<file path="src/rtl/sat_counter.sv">
// Up-counter that sticks at all-ones; a synchronous clear takes priority
// over the increment.
module sat_counter #(
   parameter int CNT_W = 16
) (
   input  logic             clk,
   input  logic             reset,
   input  logic             clr,
   input  logic             inc,
   output logic [CNT_W-1:0] count
);

   always_ff @(posedge clk or posedge reset) begin
      if (reset) begin
         count <= '0;
      end else if (clr) begin
         count <= '0;
      end else if (inc && (count != '1)) begin
         count <= count + 1'b1;
      end
   end

endmodule

</file>
<file path="config.mk">
export PLATFORM = ihp-sg13g2
export DESIGN_NAME = sat_counter
export DESIGN_NICKNAME = d
export VERILOG_FILES = /design/src/rtl/sat_counter.sv
export SDC_FILE = /design/constraint.sdc
export NUM_CORES = 1
export LEC_CHECK = 0
export BUFFER_PORTS_ARGS = -buffer_cell sg13g2_buf_2
export CORE_AREA = 18 18 81 84
export CTS_CLUSTER_DIAMETER = 80
export DETAILED_ROUTE_END_ITERATION = 10
export DIE_AREA = 0 0 99 102
export PLACE_DENSITY = 0.66
export SLEW_MARGIN = 20
export SYNTH_ARGS = -nofsm -noshare
export SYNTH_HDL_FRONTEND = slang
export SYNTH_SLANG_ARGS = --single-unit
export TNS_END_PERCENT = 10
</file>
<file path="constraint.sdc">
create_clock -name clk -period 1.6 [get_ports clk]
set_clock_uncertainty 0.15 [all_clocks]
set_input_delay 0.32 -clock clk [delete_from_list [all_inputs] [get_ports clk]]
set_output_delay 0.32 -clock clk [all_outputs]
set_load 0.05 [all_outputs]
</file>
# ---- Word-level counts from Yosys, hierarchy flattened
# Index checks and enable logic that the tools add are counted.
dict set report op_classes {
  n_reduce_logical 2
  n_addsub 1
  n_mux 2
  eq_ne 1
}
# cell count
set op_table {}
lappend op_table {{16-bit two-way mux} 2}
lappend op_table {{16-bit by 1-bit adder with 16-bit output, second input constant} 1}
lappend op_table {{16-bit != test, second input constant} 1}
lappend op_table {{2-bit nonzero test} 1}
lappend op_table {{1-bit logical AND} 1}
dict set report totals {
  out_inout_bits 16
  reg_bits 16
}

# ---- Logic depth before layout (Yosys ltp)
# Gate-level depths: netlist of the first run.
dict set report depth {
  depth_word 4
  ltp_mapped 5
  ltp_nobuf 4
}

# ---- Least setup slack after synthesis of the first run
# Ideal clock, no wire load.
dict set report synth_timing {
  kind {register to register}
  startpoint {register count[2]}
  endpoint {register count[14]}
  path_stages_with_launch 5
  slack_ns 0.193
  setup_time_ns 0.138
  arrival_ns 1.119
  cell_sequence {dfrbpq_1 nand4_1 nor4_2 nand3_1 a221oi_1}
}
dict set report synth_via {
  elab_chain_cells 3
  word_cells_on_any_way 6
  cone_classes {1 x add/sub; 1 x eq/ne; 2 x mux; 2 x reduce/logical}
}
# element line
set synth_lines {}
lappend synth_lines {{start: declaration} 10} ;# output logic [CNT_W-1:0] count
lappend synth_lines {{start signal: assignment} 19} ;# count <= count + 1'b1;
lappend synth_lines {{16-bit by 1-bit adder with 16-bit output / 16-bit != test (equally long branches)} {19, 18}}
lappend synth_lines {{16-bit two-way mux / 1-bit logical AND (equally long branches)} 18} ;# end else if (inc && (count != '1)) begin
lappend synth_lines {{16-bit two-way mux / 2-bit nonzero test (equally long branches)} -}
# Parallel ways exist; a longest one is shown, timed or not. The select of a mux whose other input is x is not followed.
# A chain may end at the register's enable or synchronous reset.

# ---- Final worst setup path of the first run
# Ends and elaborated chain as after synthesis.

==> results.txt, run 1 <==
----------------------------------------------------
[Worst setup path]
  Number of buffers and inverters on the critical path ... 0
  Class of the most critical setup path ... reg -> reg
  R2R depth ... 4
  Largest incremental delay on the critical path ... 0.29 ns
  Element type at the critical path start ... register
  Largest fanout of any net on the critical path ... 8
  Cell type group with the largest total delay on the critical path ... simple AND/OR/NAND/NOR gates
  Required time of the critical path ... 1.49 ns
  R2R Setup Slk ... 0.21 ns
  Crit path capture type ... register
  Arrival time worst endpoint ... 1.29 ns
  Reg2Reg Launch Point ... count[2]
  Startpoint of the worst setup timing path ... count[2]
  Worst setup path endpoint ... count[14]
  Critical R2R Capture ... count[14]
  Master of the slowest instance on the critical path ... sg13g2_nor4_2
  Worst path cell trace ... nand4_1, nor4_2, nand3_1, a221oi_1
  Crit path depth ... 4

[Yosys]
  Synth Flop Type ... sg13g2_dfrbpq_1
  Dominant cell by count in the synthesized netlist ... sg13g2_dfrbpq_1
  Cell type contributing the most total cell area after synthesis ... sg13g2_dfrbpq_1
  Top area cells in the synthesized netlist ... sg13g2_dfrbpq_1, sg13g2_nor3_1, sg13g2_a21oi_1, sg13g2_nor2_1, sg13g2_nand4_1
  Warnings, synthesis ... 1
  Number of synthesized register bits ... 16
  Cell area after synthesis ... 1560 um^2
  Mean instance size in the synthesized netlist ... 16.1 um^2
  Synthesized netlist net count ... 101
  Synth top area share ... 0.502
  Cell types with the highest counts after synthesis ... sg13g2_dfrbpq_1, sg13g2_nor3_1, sg13g2_a21oi_1, sg13g2_nor2_1, sg13g2_inv_1
  Post-synthesis sequential area ratio ... 0.502
  Post-synth cell types ... 18
  Gate count after technology mapping ... 97

[Power]
  Relative contribution of the clock network to total power ... 0.203
  P_sw ... 0.109 mW
  Lkg Pwr ... 144 nW
  Sequential fraction of design power ... 0.758
  Worst IR drop on VDD ... 2.99 mV
  Switching power share of the total ... 0.151
  Pwr dens ... 400 nW/um^2
  Relative contribution of combinational cells to total power ... 0.039
  Internal power ... 0.612 mW
  Overall power after layout ... 0.721 mW

[Floorplan]
  Well-tap cell count ... 0
  Placement Rows ... 17
  Initial core utilization ... 0.390
  Die outline height ... 102 um
  Area enclosed by the die boundary ... 10100 um^2
  Number of I/O pins ... 20
  Core Footprint ... 4010 um^2
  Die extent in x ... 99 um

[Global route]
  Sum of overflow across all layers after global routing ... 0
  Maximum number of pins on one net before global-route repair ... 9
  Global-route wire length before repair ... 4.66 mm
  Aggregate global-route resource usage ... 0.0432
  Via count of the first global-routing pass ... 792
  Antenna violations before repair ... 0

[Placement]
  Number of buffers inserted by port buffering ... 19
  Area of placed instances ... 1760 um^2
  Gpl congestion ... 0.455
  Post-DP HPWL ... 2.14 mm

[Route]
  # DRC ... 0
  Post-DR wirelength/cell ... 22.2 um
  Via count ... 781
  Drt total wl ... 2.75 mm
  DRC violation total after the first TritonRoute iteration ... 58
  Router iterations before antenna repair ... 4
  Vias per inst ... 6.30
  Final ANT Viol Nets ... 0

[Final layout]
  Top Registers ... count: 16 flops
  Fin nets ... 130
  Share of post-route cells with drive strength above 1 ... 0.218
  Register bank with the most flops ... count
  Flip-flop count of the largest register, all copies and words added ... 16
  Post-route cell area ... 1800 um^2
  Diodes inserted ... 0
  Signed area change from the synthesized netlist to the final layout ... 15.3%

[Clocking]
  Clock-pin slew on the worst setup and hold paths ... 0.05 ns
  Post-CTS Resized ... 0
  Clock tree from TritonCTS ... done
  Post-CTS repair timing setup buffer count ... 0
  TritonCTS Sinks ... 16
  Clock Latency Late Sink ... 0.18 ns
  Hold bufs inserted after CTS ... 0
  CTS Root Buffer Type ... sg13g2_buf_2
  H-tree Lvls ... 2
  TritonCTS Buffers ... 5
  Maximum clock path buffer count ... 2

[STA]
  Number of hold violations in the final report ... 0
  Clock period minus worst slack ... 1.39 ns
  Pins over their fanout limit ... 0
  Highest achievable clock rate ... 718 MHz
  Least-Margin Pin Slew ... 0.292 ns
  Final worst-path cycle share ... 0.871
  Unrepaired setup endpoints after global routing ... no
  Final Max Slew Viols ... 0
  Worst max-slew margin expressed relative to the limit ... 0.884
  Accumulated negative setup slack ... 0 ns
  Final setup violating endpoints ... 0

[Run status]
  Result of the run ... finished, final reports clean

[Job]
  Number of max-capacitance violations reported ... 0

[Min path]
  Kind of path behind the tightest hold check ... in -> reg

----------------------------------------------------
## through the flow
| stage | hold WS [ns] | setup slack, ns | utilization | std cells |
|---|---|---|---|---|
| after floorplan | 0.281 | 0.193 | - | 97 |
| after global placement | 0.157 | 0.191 | 0.438 | 119 |
| after detailed placement | 0.166 | 0.153 | 0.438 | 119 |
| after global routing | 0.117 | 0.109 | 0.449 | 124 |
| final | 0.136 | 0.207 | 0.449 | 124 |
| after CTS | 0.131 | 0.231 | 0.449 | 124 |
## logic make-up after synthesis
logic type,count (synthesis),share of synthesized area
and+or+nand+nor,53,0.334
DFF,16,0.502
AOI/OAI and AO/OA,15,0.0906
buffers and inverters,10,0.0383
muxes,3,0.0348
## per-layer routing
| layer | wire length (um) | GRT usage | vias up | share of wire |
|---|---|---|---|---|
| Metal1 | - | - | 419 | - |
| Metal2 | 1500 | 0.110 | 357 | 0.54 |
| Metal3 | 1230 | 0.0673 | 5 | 0.45 |
| Metal4 | 25 | 0 | 0 | 0.0091 |
| Metal5 | 0 | 0 | - | 0 |
## layout make-up
cell class / count / area, um^2
clock buffers: 5 / 45.4
fillers: 247 / 2210
inverters: 7 / 38.1
multi-input cells: 71 / 719
flip-flops and latches: 16 / 784
repair buffers: 25 / 216
## worst min path at each step
| stage | slack, ns | start | depth (start not counted) | end |
|---|---|---|---|---|
| 2_1_floorplan | 0.28 | inc | 2 | count[0] |
| 3_3_place_gp | 0.16 | count[15] | 2 | count[15] |
| 3_5_place_dp | 0.17 | count[15] | 2 | count[15] |
| 4_1_cts | 0.13 | clr | 2 | count[6] |
| 5_1_grt | 0.12 | clr | 2 | count[3] |
| 6_report | 0.14 | clr | 2 | count[6] |
## placed cells by master (no fill, tap or decap)
master           count
sg13g2_nand2_1       5
sg13g2_mux2_1        3
sg13g2_and3_1        2
sg13g2_nand4_1       5
sg13g2_nor4_2        2
sg13g2_nor2b_1       4
sg13g2_and4_1        3
sg13g2_a21oi_1      12
sg13g2_or4_2         1
sg13g2_nand3b_1      1
sg13g2_o21ai_1       2
sg13g2_nor3_1       15
sg13g2_nand3_1       5
sg13g2_buf_1         6
sg13g2_inv_1         7
sg13g2_buf_2        24
sg13g2_nor2_1       10
sg13g2_dfrbpq_1     16
sg13g2_a221oi_1      1
## power groups by stage
| stage | Clock (mW) | Combinational (mW) | Sequential, mW |
|---|---|---|---|
| after floorplan | 0 | 0.0113 | 0.560 |
| after CTS | 0.154 | 0.0283 | 0.546 |
| after global routing | 0.174 | 0.0312 | 0.546 |
| after global placement | 0 | 0.0279 | 0.554 |
| after detailed placement | 0 | 0.0283 | 0.554 |
| final | 0.147 | 0.0279 | 0.547 |
(Power assumes the default switching activity.)
==> run 2, diff against run 1 <==
--- a/config.mk
+++ b/config.mk
@@ -6,11 +6,13 @@
 export NUM_CORES = 1
 export LEC_CHECK = 0
 export BUFFER_PORTS_ARGS = -buffer_cell sg13g2_buf_2
+export CELL_PAD_IN_SITES_DETAIL_PLACEMENT = 0
+export CELL_PAD_IN_SITES_GLOBAL_PLACEMENT = 1
 export CORE_AREA = 18 18 81 84
 export CTS_CLUSTER_DIAMETER = 80
 export DETAILED_ROUTE_END_ITERATION = 10
 export DIE_AREA = 0 0 99 102
-export PLACE_DENSITY = 0.66
+export PLACE_DENSITY = 0.8
 export SLEW_MARGIN = 20
 export SYNTH_ARGS = -nofsm -noshare
 export SYNTH_HDL_FRONTEND = slang
==> results.txt, run 2 (same netlist as run 1, synthesis figures left out) <==
----------------------------------------------------
[Run status]
  Result of the run ... finished, final reports clean

[Worst setup path]
  R2R depth ... 4
  Crit path capture type ... register
  R2R Setup Slk ... 0.25 ns
  Worst path cell trace ... nand4_1, nor4_2, nand3_1, a221oi_1
  Reg2Reg Launch Point ... count[2]
  Largest fanout of any net on the critical path ... 8
  Arrival time worst endpoint ... 1.24 ns
  Worst setup path endpoint ... count[14]
  Largest incremental delay on the critical path ... 0.28 ns
  Class of the most critical setup path ... reg -> reg
  Critical R2R Capture ... count[14]
  Startpoint of the worst setup timing path ... count[2]
  Required time of the critical path ... 1.49 ns
  Element type at the critical path start ... register
  Master of the slowest instance on the critical path ... sg13g2_nor4_2

[Final layout]
  Register bank with the most flops ... count
  Commonest non-fill, non-tap cells in the layout ... sg13g2_buf_2, sg13g2_dfrbpq_1, sg13g2_nor3_1
  Most frequent standard cell in the layout excluding fill and tap cells ... sg13g2_buf_2
  Fill count ... 257
  Diodes inserted ... 0
  Fin nets ... 130
  Signed area change from the synthesized netlist to the final layout ... 15.3%
  Top Registers ... count: 16 flops
  Share of post-route cells with drive strength above 1 ... 0.218
  Final standard cell utilization of the core ... 0.449
  Flip-flop count of the largest register, all copies and words added ... 16

[Global route]
  Sum of overflow across all layers after global routing ... 0
  Aggregate global-route resource usage ... 0.0426
  Global-route wire length before repair ... 4.67 mm
  Maximum number of pins on one net before global-route repair ... 9
  Via count of the first global-routing pass ... 806
  Antenna violations before repair ... 0

[Route]
  Drt total wl ... 2.74 mm
  Post-DR wirelength/cell ... 22.1 um
  Via count ... 745
  DRC violation total after the first TritonRoute iteration ... 76
  Router iterations before antenna repair ... 4
  Final ANT Viol Nets ... 0
  Vias per inst ... 6.01
  # DRC ... 0

[Clocking]
  Clock Latency Late Sink ... 0.18 ns
  TritonCTS Buffers ... 5
  Clock-pin slew on the worst setup and hold paths ... 0.05 ns
  Post-CTS Resized ... 0
  Post-CTS repair timing setup buffer count ... 0
  Maximum clock path buffer count ... 2
  Clock tree from TritonCTS ... done
  H-tree Lvls ... 2
  Hold bufs inserted after CTS ... 0
  CTS Root Buffer Type ... sg13g2_buf_2
  TritonCTS Sinks ... 16

[Floorplan]
  Die outline height ... 102 um
  Initial core utilization ... 0.390
  Die extent in x ... 99 um
  Placement Rows ... 17
  Number of I/O pins ... 20
  Area enclosed by the die boundary ... 10100 um^2
  Core Footprint ... 4010 um^2
  Well-tap cell count ... 0

[STA]
  Pins over their fanout limit ... 0
  Highest achievable clock rate ... 742 MHz
  Unrepaired setup endpoints after global routing ... no
  Worst max-slew margin expressed relative to the limit ... 0.885
  Clock period minus worst slack ... 1.35 ns
  Final setup violating endpoints ... 0
  Accumulated negative setup slack ... 0 ns
  Number of hold violations in the final report ... 0
  Final Max Slew Viols ... 0
  Final worst-path cycle share ... 0.842
  Least-Margin Pin Slew ... 0.289 ns

[Min path]
  Number of cells traversed by the worst hold path ... 2
  Kind of path behind the tightest hold check ... in -> reg

[Power]
  Worst IR drop on VDD ... 3.69 mV
  Lkg Pwr ... 141 nW
  Overall power after layout ... 0.720 mW
  Pwr dens ... 400 nW/um^2

[Placement]
  Post-DP HPWL ... 2.15 mm
  Number of buffers inserted by port buffering ... 19
  Gpl congestion ... 0.473

[Job]
  Number of max-capacitance violations reported ... 0

----------------------------------------------------
-- run 2: how the worst min path moves through the flow --
stage | startpoint | end | slack (ns)
detailed placement | count[15] | count[15] | 0.17
global placement | count[15] | count[15] | 0.16
floorplan | inc | count[0] | 0.28
global route | clr | count[2] | 0.17
CTS | clr | count[0] | 0.17
finish | clr | count[0] | 0.17
-- run 2: layout make-up --
type | instances | area [um^2] | share of cell area
timing repair buffer | 25 | 216 | 0.120
clock buffer | 5 | 45.4 | 0.0252
multi-input combinational | 71 | 719 | 0.399
inverter | 7 | 38.1 | 0.0211
sequential | 16 | 784 | 0.435
-- run 2: critical path: cells and delay by family, from the launching register on --
kind	cells	cell delay (ns)
flip-flops	1	0.26
AO/OA/AOI/OAI	1	0.16
AND/OR/NAND/NOR	3	0.65
-- run 2: report_power, final --
part	internal (mW)	switching, mW
sequential	0.543	0.00385
clock	0.0617	0.0833
combinational	0.00769	0.0203
-- run 2: layer usage --
layer   routed length, um  global-route usage  part of all wire  vias up
Metal1                  -                   -                 -      419
Metal2               1540               0.110              0.56      322
Metal3               1190              0.0650              0.43        4
Metal4                 10                   0            0.0037        0
Metal5                  0                   0                 0        -
-- run 2: metrics by stage --
stage	area (um^2)	setup slack (ns)	std cells	hold WS [ns]
3_3_place_gp	1760	0.194	119	0.158
5_1_grt	1800	0.0955	124	0.169
2_1_floorplan	1560	0.193	97	0.281
4_1_cts	1800	0.242	124	0.171
3_5_place_dp	1760	0.166	119	0.170
6_report	1800	0.252	124	0.167
